### src/rtl/cobra_io_pkg.sv
// Shared types and constants for the Cobra1 I/O-space responder.
// Latency: n/a (declarations only).
// Backpressure: n/a.
//
// Contents: keyboard matrix geometry, key event payload, apply FSM states,
// the value returned for unmapped ports, and a column range helper.
package cobra_io_pkg;

    localparam int KEY_ROWS = 8;
    localparam int KEY_COLS = 5;

    localparam logic [7:0] IO_UNMAPPED = 8'hFF;

    typedef struct packed {
        logic       press;
        logic [2:0] row;
        logic [2:0] col;
    } key_event_t;

    typedef enum logic {
        IDLE = 1'b0,
        HOLD = 1'b1
    } apply_state_t;

    // Only columns 0..4 exist; events naming columns 5..7 are discarded.
    function automatic logic col_in_range(input logic [2:0] col);
        return col < 3'(KEY_COLS);
    endfunction

endpackage

### src/rtl/key_event_fifo.sv
// Synchronous FIFO holding key_event_t entries between host and apply FSM.
// Latency: entry pushed on edge N is visible at pop_dat (fall-through) after edge N.
// Backpressure: full blocks pushes (ignored when full); pop ignored when empty.
//
// Ports: clk, rst_n (async active-low); push/push_dat write side;
// pop/pop_dat read side; full, empty, count status.
module key_event_fifo
    import cobra_io_pkg::*;
#(
    parameter int DEPTH = 4
) (
    input  logic                     clk,
    input  logic                     rst_n,
    input  logic                     push,
    input  key_event_t               push_dat,
    input  logic                     pop,
    output key_event_t               pop_dat,
    output logic                     full,
    output logic                     empty,
    output logic [$clog2(DEPTH):0]   count
);

    localparam int              PTR_W    = $clog2(DEPTH);
    localparam logic [PTR_W:0]  FULL_CNT = (PTR_W + 1)'(DEPTH);

    key_event_t         r_mem [DEPTH];
    logic [PTR_W-1:0]   r_wr_ptr;
    logic [PTR_W-1:0]   r_rd_ptr;
    logic [PTR_W:0]     r_count;
    logic               w_do_push;
    logic               w_do_pop;

    assign full      = (r_count == FULL_CNT);
    assign empty     = (r_count == '0);
    assign count     = r_count;
    assign pop_dat   = r_mem[r_rd_ptr];
    assign w_do_push = push & ~full;
    assign w_do_pop  = pop & ~empty;

    // Storage needs no reset: contents are only observed when count says valid.
    always_ff @(posedge clk) begin
        if (w_do_push) begin
            r_mem[r_wr_ptr] <= push_dat;
        end
    end

    // DEPTH is a power of two, so pointers wrap naturally.
    always_ff @(posedge clk or negedge rst_n) begin
        if (!rst_n) begin
            r_wr_ptr <= '0;
            r_rd_ptr <= '0;
            r_count  <= '0;
        end else begin
            if (w_do_push) r_wr_ptr <= r_wr_ptr + 1'b1;
            if (w_do_pop)  r_rd_ptr <= r_rd_ptr + 1'b1;
            case ({w_do_push, w_do_pop})
                2'b10:   r_count <= r_count + 1'b1;
                2'b01:   r_count <= r_count - 1'b1;
                default: r_count <= r_count;
            endcase
        end
    end

endmodule

### src/rtl/cobra_io_responder.sv
// Z80 I/O responder: keyboard matrix reads, reloc-clear OUT pulse, paced key injection.
// Latency: reads combinational; reloc_clear 1 clk after write strobe; key push->matrix 2 clks min.
// Backpressure: key_ready = FIFO not full; pops stall during HOLD and while an IN cycle is active.
//
// Ports: clk, reset_n (async active-low); CPU bus addr/iorq_n/rd_n/wr_n/m1_n/data_in;
// data_out/data_oe read return; reloc_clear pulse; key_valid/key_ready/key_code/key_press host events.
// Optional macro COBRA_KBD_STATUS_EN maps a status register at KBD_PORT+1.
module cobra_io_responder
    import cobra_io_pkg::*;
#(
    parameter logic [7:0]  KBD_PORT    = 8'h1F,
    parameter int          FIFO_DEPTH  = 4,
    parameter logic [15:0] HOLD_CYCLES = 16'd2000
) (
    input  logic        clk,
    input  logic        reset_n,
    input  logic [15:0] addr,
    input  logic        iorq_n,
    input  logic        rd_n,
    input  logic        wr_n,
    input  logic        m1_n,
    input  logic [7:0]  data_in,
    output logic [7:0]  data_out,
    output logic        data_oe,
    output logic        reloc_clear,
    input  logic        key_valid,
    output logic        key_ready,
    input  logic [5:0]  key_code,
    input  logic        key_press
);

    localparam int CNT_W = $clog2(FIFO_DEPTH) + 1;

    logic                                 w_io_rd;
    logic                                 w_io_wr;
    logic                                 w_wr_hit;
    logic                                 w_push;
    logic                                 w_pop;
    logic                                 w_full;
    logic                                 w_empty;
    logic [CNT_W-1:0]                     w_count;
    key_event_t                           w_push_dat;
    key_event_t                           w_pop_dat;
    logic [KEY_COLS-1:0]                  w_kbd_cols;
    logic                                 w_unused;

    apply_state_t                         r_state;
    logic [15:0]                          r_hold_cnt;
    logic [KEY_ROWS-1:0][KEY_COLS-1:0]    r_matrix;
    logic                                 r_wr_hit_d;
    logic                                 r_reloc_clear;

    // Bus decode is gated by reset so nothing is driven onto cpu_din in reset.
    assign w_io_rd  = reset_n & ~iorq_n & ~rd_n & m1_n;
    assign w_io_wr  = reset_n & ~iorq_n & ~wr_n & m1_n;
    assign w_wr_hit = w_io_wr & (addr[7:0] == KBD_PORT);

    assign data_oe     = w_io_rd;
    assign reloc_clear = r_reloc_clear;
    assign key_ready   = reset_n & ~w_full;
    assign w_push      = key_valid & key_ready;
    assign w_push_dat  = {key_press, key_code};
    // Popping during an IN cycle would change data_out mid-read.
    assign w_pop       = (r_state == IDLE) & ~w_empty & ~w_io_rd;

    key_event_fifo #(
        .DEPTH    (FIFO_DEPTH)
    ) u_fifo (
        .clk      (clk),
        .rst_n    (reset_n),
        .push     (w_push),
        .push_dat (w_push_dat),
        .pop      (w_pop),
        .pop_dat  (w_pop_dat),
        .full     (w_full),
        .empty    (w_empty),
        .count    (w_count)
    );

    // Row selects are active-low on the high address byte; columns read active-low.
    always_comb begin
        w_kbd_cols = '1;
        for (int r = 0; r < KEY_ROWS; r++) begin
            if (!addr[8 + r]) begin
                w_kbd_cols = w_kbd_cols & ~r_matrix[r];
            end
        end
    end

`ifdef COBRA_KBD_STATUS_EN
    localparam logic [7:0] STATUS_PORT = KBD_PORT + 8'd1;

    logic [3:0] w_status_cnt;
    assign w_status_cnt = 4'(w_count);

    always_comb begin
        data_out = IO_UNMAPPED;
        if (w_io_rd && (addr[7:0] == KBD_PORT)) begin
            data_out = {3'b111, w_kbd_cols};
        end else if (w_io_rd && (addr[7:0] == STATUS_PORT)) begin
            data_out = {1'b0, w_status_cnt, (r_state == HOLD), (|r_matrix), w_full};
        end
    end

    assign w_unused = ^data_in;
`else
    always_comb begin
        data_out = IO_UNMAPPED;
        if (w_io_rd && (addr[7:0] == KBD_PORT)) begin
            data_out = {3'b111, w_kbd_cols};
        end
    end

    assign w_unused = ^{data_in, w_count};
`endif

    // Edge detect so a write held across wait states yields a single pulse.
    always_ff @(posedge clk or negedge reset_n) begin
        if (!reset_n) begin
            r_wr_hit_d    <= 1'b0;
            r_reloc_clear <= 1'b0;
        end else begin
            r_wr_hit_d    <= w_wr_hit;
            r_reloc_clear <= w_wr_hit & ~r_wr_hit_d;
        end
    end

    // Apply FSM. Leaving HOLD as the counter reaches zero makes consecutive
    // applies exactly HOLD_CYCLES edges apart.
    always_ff @(posedge clk or negedge reset_n) begin
        if (!reset_n) begin
            r_state    <= IDLE;
            r_hold_cnt <= '0;
            r_matrix   <= '0;
        end else begin
            case (r_state)
                IDLE: begin
                    if (w_pop && col_in_range(w_pop_dat.col)) begin
                        r_matrix[w_pop_dat.row][w_pop_dat.col] <= w_pop_dat.press;
                        if (HOLD_CYCLES > 16'd1) begin
                            r_hold_cnt <= HOLD_CYCLES - 16'd1;
                            r_state    <= HOLD;
                        end
                    end
                end
                HOLD: begin
                    r_hold_cnt <= r_hold_cnt - 16'd1;
                    if (r_hold_cnt <= 16'd1) begin
                        r_state <= IDLE;
                    end
                end
                default: r_state <= IDLE;
            endcase
        end
    end

endmodule

### config.mk
export PLATFORM = asap7
export DESIGN_NAME = cobra_io_responder
export DESIGN_NICKNAME = d
export VERILOG_FILES = /design/src/rtl/cobra_io_pkg.sv /design/src/rtl/key_event_fifo.sv /design/src/rtl/cobra_io_responder.sv
export SDC_FILE = /design/constraint.sdc
export NUM_CORES = 1
export LEC_CHECK = 0
export ABC_AREA = 1
export BUFFER_PORTS_ARGS = -buffer_cell BUFx2_ASAP7_75t_R
export CORE_ASPECT_RATIO = 1.2
export CORE_UTILIZATION = 47
export CORNER = BC
export CTS_CLUSTER_SIZE = 40
export DETAILED_ROUTE_END_ITERATION = 7
export PLACE_DENSITY = 0.67
export SETUP_SLACK_MARGIN = 10.0
export SYNTH_ARGS = -nofsm -noshare
export SYNTH_HDL_FRONTEND = slang
export SYNTH_HIERARCHICAL = 1
export SYNTH_MINIMUM_KEEP_SIZE = 0
export SYNTH_SLANG_ARGS = --single-unit
### constraint.sdc
# times in ps, capacitances in fF
create_clock -name clk -period 510 [get_ports clk]
set_input_delay 102 -clock clk [delete_from_list [all_inputs] [get_ports clk]]
set_output_delay 102 -clock clk [all_outputs]
set_load 3 [all_outputs]
==> out/metrics.yaml, run 1 <==
drive_above_1_share_pct: 18.10
dpl.hpwl_um: 1119
cts_root_buf: "BUFx4"
drc: 0
tritoncts: "built"
dieHeight_um: 16.50
numCtsBuffers: 9
start_util_pct: 47.80
diodes: 0
grt_max_degree: 54
power_density_nw_per_um2: 9052
wl_per_cell_um: 1.878
cts_max_level: 3
layout_min_cycle_time_ps: 369.4
clock_latency_ps: 50
fp-row-count: 53
relSlewSlack_pct: 51.90
cp_common_cell: "INVx1"
end_kind: "flip-flop"
final_nets: 729
rsz0062_at_grt: "false"
core_sq_um: 172.3
grt_pass1_vias: 5052
critPathKind: "reg2reg"
p_leak_uw: 0.04612
min_path_cells: 1
finClkSkew_ps: 3.468
initialDrtViolationCount: 109
status: "complete, no violations"
gp_congestion: 0.5640
hp-class: "reg2reg"
netlist_area_sq_um: 82.38
cap_viol_max_count: 0
ir_worst_vdd_v: 0.002431
max_stage_delay_ps: 78
io_buffers: 37
grt_pass1_wl_um: 2474
syn2layout_area_growth_pct: 10.44
avgSynthCellArea_sq_um: 0.1382
clock.fmax_mhz: 2707
fin_tns_setup_ps: 0
crit_arrival_ps: 405
dieArea_sq_um: 232.4
dpl-instance-area_sq_um: 89.11
via_per_inst: 6.592
hold_buffers: 0
m4_length_um: 94
die_width_um: 14.09
finalHoldViolations: 0
crit_path_max_fanout: 15
wirelength_um: 1506
io-pin-count: 49
cts.path.max_buffers: 2
clock_sinks: 94
vias: 5287
slew_violations: 0
first_pass_iters: 3
critPathLaunchType: "flip-flop"
crit_chain: "INVx1 -> AO21x1 -> AO21x1 -> NAND2x1 -> INVx1 -> AND3x1 -> INVx1 -> NOR3x1 -> NOR2x1"
yosys_warnings: 33
cp.required_ps: 546
post-cts-setup-buffer-count: 0
worst_slew_pin_slew_ps: 153.9
groute.usage.overall_pct: 8.369
path_clk_slew_ps: 22
slowest_stage: "DFFASRHQNx1"
final_area_sq_um: 90.98
antenna_left: 0
ctsResizeCount: 0
finalCritPeriodShare_pct: 72.42
wl_m3_um: 807
netlist_instances: 596
r2r_cells: 9
grt_overflow_total: 0
wl_m2_um: 567
reg2reg_slack_ps: 141
setup_viol: 0
[registers in the layout (all words and copies together), names as in the netlist]
name / cells
u_fifo/r_mem: 28
r_state: 1
r_wr_hit_d: 1
r_matrix: 40
r_hold_cnt: 16
u_fifo/count: 3
u_fifo/r_wr_ptr: 2
reloc_clear: 1
u_fifo/r_rd_ptr: 2
[routing by layer]
metal,GRT usage (%),up-vias,part of all wire (%)
M4,1.622,31,6.2
M2,18.32,2983,38
M5,2.484,0,2.4
M7,0,-,0
M3,18.19,210,54
M6,0,0,0
M1,-,2063,-
[worst paths after layout]
check | from | end
worst max-delay path | u_fifo/r_rd_ptr[1] | r_matrix[38]
worst min-delay path | r_wr_hit_d | reloc_clear
worst max register to register | u_fifo/r_rd_ptr[1] | r_matrix[38]
worst min register to register | r_wr_hit_d | reloc_clear
max in group asynchronous | reset_n | u_fifo/r_wr_ptr[0]
min in group asynchronous | reset_n | r_hold_cnt[4]
[per-stage QoR]
stage | power (uW) | utilization [%] | setup slack [ps] | cells | hold WS (ps)
after floorplan | 626.9 | - | 223.0 | 663 | 38.14
after global placement | 647.5 | 51.71 | 144.0 | 786 | 39.09
after detailed placement | 651.5 | 51.71 | 144.4 | 786 | 40.00
after CTS | 826.1 | 52.80 | 138.4 | 802 | 40.45
after global routing | 851.2 | 52.80 | 125.9 | 802 | 41.37
final | 823.6 | 52.80 | 140.6 | 802 | 40.68
[power by group]
group / internal [uW] / total [uW] / switching [uW]
combinational: 111 / 311 / 201
sequential: 291 / 333 / 41.7
clock: 77.3 / 179 / 102
total: 479 / 824 / 344
[cell type report]
cell class	instances	area, sq um
clock buffer	11	1.429
clock inverter	5	0.4374
fill	930	81.34
inverter	90	4.039
multi-input combinational	387	42.82
sequential	94	33.18
tap	106	3.091
tie	69	3.018
timing repair buffer	40	2.960
[cells in the final DEF (no fill, tap or decap)]
cell and n:
XNOR2x2 1, OAI21x1 17, NAND2x1 61, INVx4 2, DFFHQNx1 28, NOR3x1 36
AND3x1 21, NOR2x2 3, AND2x2 12, INVx3 4, DFFASRHQNx1 66, OR2x2 1
INVx1 85, BUFx4 9, XOR2x2 5, AND4x1 4, OR5x1 1, AO21x1 31
AO22x1 21, NAND2x2 7, INVx6 1, BUFx24 1, AOI22x1 1, INVx2 3
BUFx2 38, OR4x1 6, OA21x2 29, NAND3x1 5, NOR2x1 58, BUFx3 3
TIEHIx1 69, AND2x4 2, AOI21x1 60, NAND3x2 5
[critical path, delay by kind of cell, from the launching register on]
family                 cells  cell delay [ps]
flip-flops                 1               78
AND/OR/NAND/NOR            4               99
buffers and inverters      3              126
AO/OA/AOI/OAI              2               46
(Power assumes the default switching activity.)
==> run 2: changes to the inputs <==
--- a/config.mk
+++ b/config.mk
@@ -5,14 +5,14 @@
 export SDC_FILE = /design/constraint.sdc
 export NUM_CORES = 1
 export LEC_CHECK = 0
-export ABC_AREA = 1
+export ABC_AREA = 0
 export BUFFER_PORTS_ARGS = -buffer_cell BUFx2_ASAP7_75t_R
 export CORE_ASPECT_RATIO = 1.2
 export CORE_UTILIZATION = 47
 export CORNER = BC
 export CTS_CLUSTER_SIZE = 40
 export DETAILED_ROUTE_END_ITERATION = 7
-export PLACE_DENSITY = 0.67
+export PLACE_DENSITY = 0.69
 export SETUP_SLACK_MARGIN = 10.0
 export SYNTH_ARGS = -nofsm -noshare
 export SYNTH_HDL_FRONTEND = slang
==> constraint.sdc (replaced) <==
# times in ps, capacitances in fF
create_clock -name clk -period 300 [get_ports clk]
set_input_delay 60 -clock clk [delete_from_list [all_inputs] [get_ports clk]]
set_output_delay 60 -clock clk [all_outputs]
set_load 3 [all_outputs]
==> out/metrics.yaml, run 2 <==
status: "complete, no violations"  # unchanged
cap_viol_max_count: 0  # unchanged
timing.final.ws_setup_ps: 34.39  # was 140.6 ps
netlist_instances: 566  # was 596
crit_start: "u_fifo/r_rd_ptr[0]"  # was u_fifo/r_rd_ptr[1]
groute.usage.overall_pct: 8.570  # was 8.369%
die_width_um: 13.87  # was 14.09 um
top_register: "r_matrix"  # unchanged
finalHoldViolations: 0  # unchanged
total_power_uw: 1496  # was 823.6 uW
ys_ff_latch: 94
worst_slew_pin_slew_ps: 153.9  # about the same
critPathKind: "reg2reg"  # unchanged
hp-class: "in2async"  # was reg2reg
final_common_cell: "TIEHIx1"  # was INVx1
cts_root_buf: "BUFx4"  # unchanged
relSlewSlack_pct: 51.91  # was 51.90%
yosysMostFrequentCell: "DFFASRHQNx1"
dpl.hpwl_um: 1115  # was 1119 um
layout_min_cycle_time_ps: 265.6  # was 369.4 ps
synth-seq-area-share_pct: 41.75
critPathLaunchType: "flip-flop"  # unchanged
synth.distinct_cells: 39
dieHeight_um: 16.25  # was 16.50 um
ctsResizeCount: 0  # unchanged
path_clk_slew_ps: 20  # was 22 ps
antenna_left: 0  # unchanged
core_sq_um: 166.0  # was 172.3 sq um
synth_top_area_share_pct: 31.47
drc: 0  # unchanged
gp_congestion: 0.5513  # was 0.5640
async_flop_share_pct: 70.21
largest_reg_flops: 40  # unchanged
power_density_nw_per_um2: 17210  # was 9052 nW/um^2
syn2layout_area_growth_pct: 9.410  # was 10.44%
crit_buf_inv: 2  # was 3
synth_area_leaders: "DFFASRHQNx1 (31%), DFFHQNx1 (10%), AOI21x1 (5.6%)"
first_pass_iters: 4  # was 3
crit_path_max_fanout: 30  # was 15
grt_max_degree: 61  # was 54
tritoncts: "built"  # unchanged
netlist_area_sq_um: 79.49  # was 82.38 sq um
hold_buffers: 0  # unchanged
slew_violations: 0  # unchanged
crit_arrival_ps: 301  # was 405 ps
timing.rr.start: "u_fifo/r_rd_ptr[0]"  # was u_fifo/r_rd_ptr[1]
layout_common_cells: "TIEHIx1 (69), DFFASRHQNx1 (66), NAND2x1 (47)"  # was INVx1 (85), TIEHIx1 (69), DFFASRHQNx1 (66)
clock.fmax_mhz: 3765  # was 2707 MHz
rsz0062_at_grt: "false"  # unchanged
wl_m2_um: 582  # was 567 um
synthFlopType: "DFFASRHQNx1"
post-cts-setup-buffer-count: 0  # unchanged
yosys.area.top_type: "DFFASRHQNx1"
numCtsBuffers: 9  # unchanged
max_stage_delay_ps: 45  # was 78 ps
diodes: 0  # unchanged
final_nets: 688  # was 729
finalCritPeriodShare_pct: 88.54  # was 72.42%
place_ws_ps: 41.43  # was 144.4 ps
fill_cells: 909  # was 930
yosys_warnings: 33  # unchanged
wirelength_um: 1555  # was 1506 um
finClkSkew_ps: 3.281  # was 3.468 ps
grt_pass1_wl_um: 2504  # was 2474 um
clock_latency_ps: 48  # was 50 ps
grt_overflow_total: 0  # unchanged
start_util_pct: 47.87  # was 47.80%
wl_m3_um: 820  # was 807 um
cp_top_family: "simple AND/OR/NAND/NOR gates"  # was buffers and inverters
crit_chain: "BUFx6f -> NAND2x1 -> OA21x2 -> AO21x1 -> INVx1 -> OR3x1 -> OR4x1 -> NAND2x2"  # was INVx1 -> AO21x1 -> AO21x1 -> NAND2x1 -> INVx1 -> AND3x1 -> INVx1 -> NOR3x1 -> NOR2x1
io-pin-count: 49  # unchanged
fin_tns_setup_ps: 0  # unchanged
drive_above_1_share_pct: 25.04  # was 18.10%
hold-worst-slack_ps: 9.354  # was 40.68 ps
vias: 5637  # was 5287
wl_per_cell_um: 2.049  # was 1.878 um
cp.required_ps: 336  # was 546 ps
setup_viol: 0  # unchanged
reg.largest.list: "r_matrix: 40 flops, u_fifo/r_mem: 28 flops, r_hold_cnt: 16 flops"  # unchanged
m4_length_um: 111  # was 94 um
via_per_inst: 7.427  # was 6.592
io_buffers: 37  # unchanged
slowest_stage: "OR3x1"  # was DFFASRHQNx1
fp-row-count: 52  # was 53
dieArea_sq_um: 225.3  # was 232.4 sq um
p_leak_uw: 0.04976  # was 0.04612 uW
grt_pass1_vias: 4957  # was 5052
initialDrtViolationCount: 246  # was 109
synthTopCellsByCount: "DFFASRHQNx1 (66), NAND2x1 (47), AOI21x1 (38), INVx1 (37), AND4x1 (36)"
cts.path.max_buffers: 2  # unchanged
end_kind: "flip-flop"  # unchanged
ir_worst_vdd_v: 0.004651  # was 0.002431 V
avgSynthCellArea_sq_um: 0.1404  # was 0.1382 sq um
cts_max_level: 3  # unchanged
clock_sinks: 94  # unchanged
==> run 2: area by class of cell <==
type	instances	area (sq um)	share of cell area (%)
Clock buffer	14	1.371	1.576
Clock inverter	2	0.1312	0.1509
Multi-Input combinational cell	384	40.34	46.39
Sequential cell	94	33.18	38.16
Tie cell	69	3.018	3.470
Inverter	39	1.735	1.995
Tap cell	104	3.033	3.487
Timing Repair Buffer	53	4.155	4.778
==> run 2: path summary, 6_finish.rpt <==
path,to,cells past startpoint,slack (ps)
max,r_matrix[37],8,34
min,reloc_clear,1,9
max reg2reg,r_matrix[37],8,34
min reg2reg,r_matrix[9],1,41
max in group asynchronous,r_hold_cnt[6],2,198
min in group clk,r_wr_hit_d,3,26
==> run 2: per-stage QoR <==
step	cell area, sq um	utilization (%)	cells
after floorplan	82.42	-	633
after global routing	86.97	52.38	759
after detailed placement	85.47	51.48	743
final	86.97	52.38	759
after global placement	85.47	51.48	743
after CTS	86.97	52.38	759
==> run 2: kinds of logic after synthesis <==
logic type / Yosys count / share of synthesized area [%]
xor gates and xnor gates: 9 / 1.853
other: 2 / 0.1101
and+or+nand+nor: 229 / 27.77
AOI/OAI and AO/OA: 146 / 21.13
DFF: 94 / 41.75
buffers and inverters: 86 / 7.392
==> run 2: per-layer routing <==
layer	up-vias	global-route usage, %	share of wire (%)
M1	2127	-	-
M2	3159	19.30	37
M3	311	18.13	53
M4	40	1.495	7.1
M5	0	2.740	2.6
M6	0	0	0
M7	-	0	0
==> run 2: report_power, final <==
part | internal (uW) | total, uW | switching [uW]
Clock | 105 | 258 | 153
Combinational | 252 | 610 | 358
Sequential | 551 | 628 | 76.8
Total | 908 | 1500 | 588
==> run 2: worst register-to-register path, delay by kind of cell, from the launching register on <==
family | cells | stage delay (ps)
AOI/OAI and AO/OA | 2 | 46
buffers and inverters | 2 | 52
DFF | 1 | 44
and+or+nand+nor | 4 | 112
==> run 3: changes to the inputs <==
--- a/config.mk
+++ b/config.mk
@@ -10,6 +10,7 @@
 export CORE_ASPECT_RATIO = 1.2
 export CORE_UTILIZATION = 47
 export CORNER = BC
+export CTS_BUF_LIST = BUFx8_ASAP7_75t_R
 export CTS_CLUSTER_SIZE = 40
 export DETAILED_ROUTE_END_ITERATION = 7
 export PLACE_DENSITY = 0.69
==> out/metrics.yaml, run 3 (synthesis gave the netlist of run 2 again) <==
status: "complete, no violations"  # unchanged
seq_area_sq_um: 33.18  # unchanged
io_buffers: 37  # unchanged
worst_slew_pin_slew_ps: 152.0  # was 153.9 ps
antenna_left: 0  # unchanged
fp-row-count: 52  # unchanged
cts.path.max_buffers: 2  # unchanged
layout_common_cells: "TIEHIx1 (69), DFFASRHQNx1 (66), NAND2x1 (47)"  # unchanged
rsz0062_at_grt: "false"  # unchanged
m4_length_um: 110  # was 111 um
via_per_inst: 7.448  # was 7.427
layout_min_cycle_time_ps: 264.9  # was 265.6 ps
start_util_pct: 47.87  # unchanged
clock_power_share_pct: 19.5  # was 17.3%
relSlewSlack_pct: 52.50  # was 51.91%
finalCritPeriodShare_pct: 88.30  # was 88.54%
top_register: "r_matrix"  # unchanged
final_util_pct: 52.64  # was 52.38%
wl_m2_um: 581  # was 582 um
cp.required_ps: 328  # was 336 ps
wl_per_cell_um: 2.055  # was 2.049 um
critPathKind: "reg2reg"  # unchanged
power_density_nw_per_um2: 17650  # was 17210 nW/um^2
vias: 5653  # was 5637
fill_cells: 909  # unchanged
multi_input_area_sq_um: 40.34  # unchanged
drc: 0  # unchanged
dieHeight_um: 16.25  # unchanged
first_pass_iters: 4  # unchanged
grt_pass1_wl_um: 2510  # was 2504 um
setup_viol: 0  # unchanged
tritoncts: "built"  # unchanged
largest_reg_flops: 40  # unchanged
post-cts-setup-buffer-count: 0  # unchanged
fin_cells: 759  # unchanged
final_nets: 688  # unchanged
finalHoldViolations: 0  # unchanged
seqPwrFrac_pct: 40.9  # was 41.9%
syn2layout_area_growth_pct: 9.960  # was 9.410%
ir_worst_vdd_v: 0.004761  # was 0.004651 V
crit_path_max_fanout: 30  # unchanged
wl_m3_um: 826  # was 820 um
combinationalPowerShare_pct: 39.6  # was 40.8%
switching_share_pct: 38.52  # was 39.32%
critPathLaunchType: "flip-flop"  # unchanged
finClkSkew_ps: 2.521  # was 3.281 ps
hold_buffers: 0  # unchanged
cts_root_buf: "BUFx8"  # was BUFx4
die_width_um: 13.87  # unchanged
grt_max_degree: 61  # unchanged
numCtsBuffers: 9  # unchanged
core_sq_um: 166.0  # unchanged
wirelength_um: 1560  # was 1555 um
p_leak_uw: 0.05022  # was 0.04976 uW
path_clk_slew_ps: 14  # was 20 ps
crit_arrival_ps: 293  # was 301 ps
ctsResizeCount: 0  # unchanged
dieArea_sq_um: 225.3  # unchanged
initialDrtViolationCount: 214  # was 246
drive_above_1_share_pct: 24.43  # was 25.04%
cap_viol_max_count: 0  # unchanged
io-pin-count: 49  # unchanged
cts_max_level: 3  # unchanged
fin_tns_setup_ps: 0  # unchanged
grt_overflow_total: 0  # unchanged
diodes: 0  # unchanged
reg.largest.list: "r_matrix: 40 flops, u_fifo/r_mem: 28 flops, r_hold_cnt: 16 flops"  # unchanged
hp-class: "in2async"  # unchanged
clock_latency_ps: 42  # was 48 ps
gp_congestion: 0.5513  # unchanged
p_sw_uw: 594.2  # was 588.4 uW
slew_violations: 0  # unchanged
dpl.hpwl_um: 1115  # unchanged
grt_pass1_vias: 4956  # was 4957
groute.usage.overall_pct: 8.601  # was 8.570%
p_int_uw: 948.4  # was 907.9 uW
clock_sinks: 94  # unchanged
end_kind: "flip-flop"  # unchanged
place_inst: 743  # unchanged
clock.fmax_mhz: 3775  # was 3765 MHz
final_common_cell: "TIEHIx1"  # unchanged
## run 3: metrics by stage
step	hold slack, ps	area, sq um	total power, uW	setup slack (ps)
6_report	17.84	87.41	1543	35.09
3_3_place_gp	40.13	85.47	1241	42.89
3_5_place_dp	40.27	85.47	1246	41.43
5_1_grt	17.19	87.41	1591	29.41
2_1_floorplan	38.47	82.42	1191	56.37
4_1_cts	16.96	87.41	1544	39.19
## run 3: layout make-up
cell class	instances	area share [%]
Timing Repair Buffer	53	4.754
Multi-Input combinational cell	384	46.16
Clock inverter	7	0.4170
Inverter	39	1.985
Sequential cell	94	37.96
Tap cell	104	3.470
Clock buffer	9	1.802
Tie cell	69	3.453
## run 3: power groups by stage
stage,sequential (uW),clock [uW],combinational (uW)
final,631,301,611
after global routing,636,319,635
after CTS,631,307,606
after detailed placement,642,0,604
after global placement,642,0,599
after floorplan,625,0,566
## run 3: final timing paths
kind                               startpoint       endpoint  slack, ps  cells past startpoint
max                        u_fifo/r_rd_ptr[0]   r_matrix[37]         35                      8
min                                   reset_n     r_wr_hit_d         18                      1
max reg2reg                u_fifo/r_rd_ptr[0]   r_matrix[37]         35                      8
min reg2reg                       r_matrix[9]    r_matrix[9]         41                      1
max in group asynchronous             reset_n  r_hold_cnt[6]        192                      2
min in group clk                         wr_n     r_wr_hit_d         35                      3
## run 3: routing by layer
layer	track usage, %	vias up	share of wire, %
M7	0	-	0
M6	0	0	0
M5	2.850	0	2.6
M4	1.495	33	7.1
M3	18.12	342	53
M2	19.38	3151	37
M1	-	2127	-
## run 3: worst max-delay path, stage by stage, from the launching register on
cell and delay [ps]:
DFFASRHQNx1 42, BUFx6f 24, NAND2x1 12, OA211x2 20
AO21x1 26, INVx1 27, OR3x1 44, OR4x1 36
NAND2x2 9
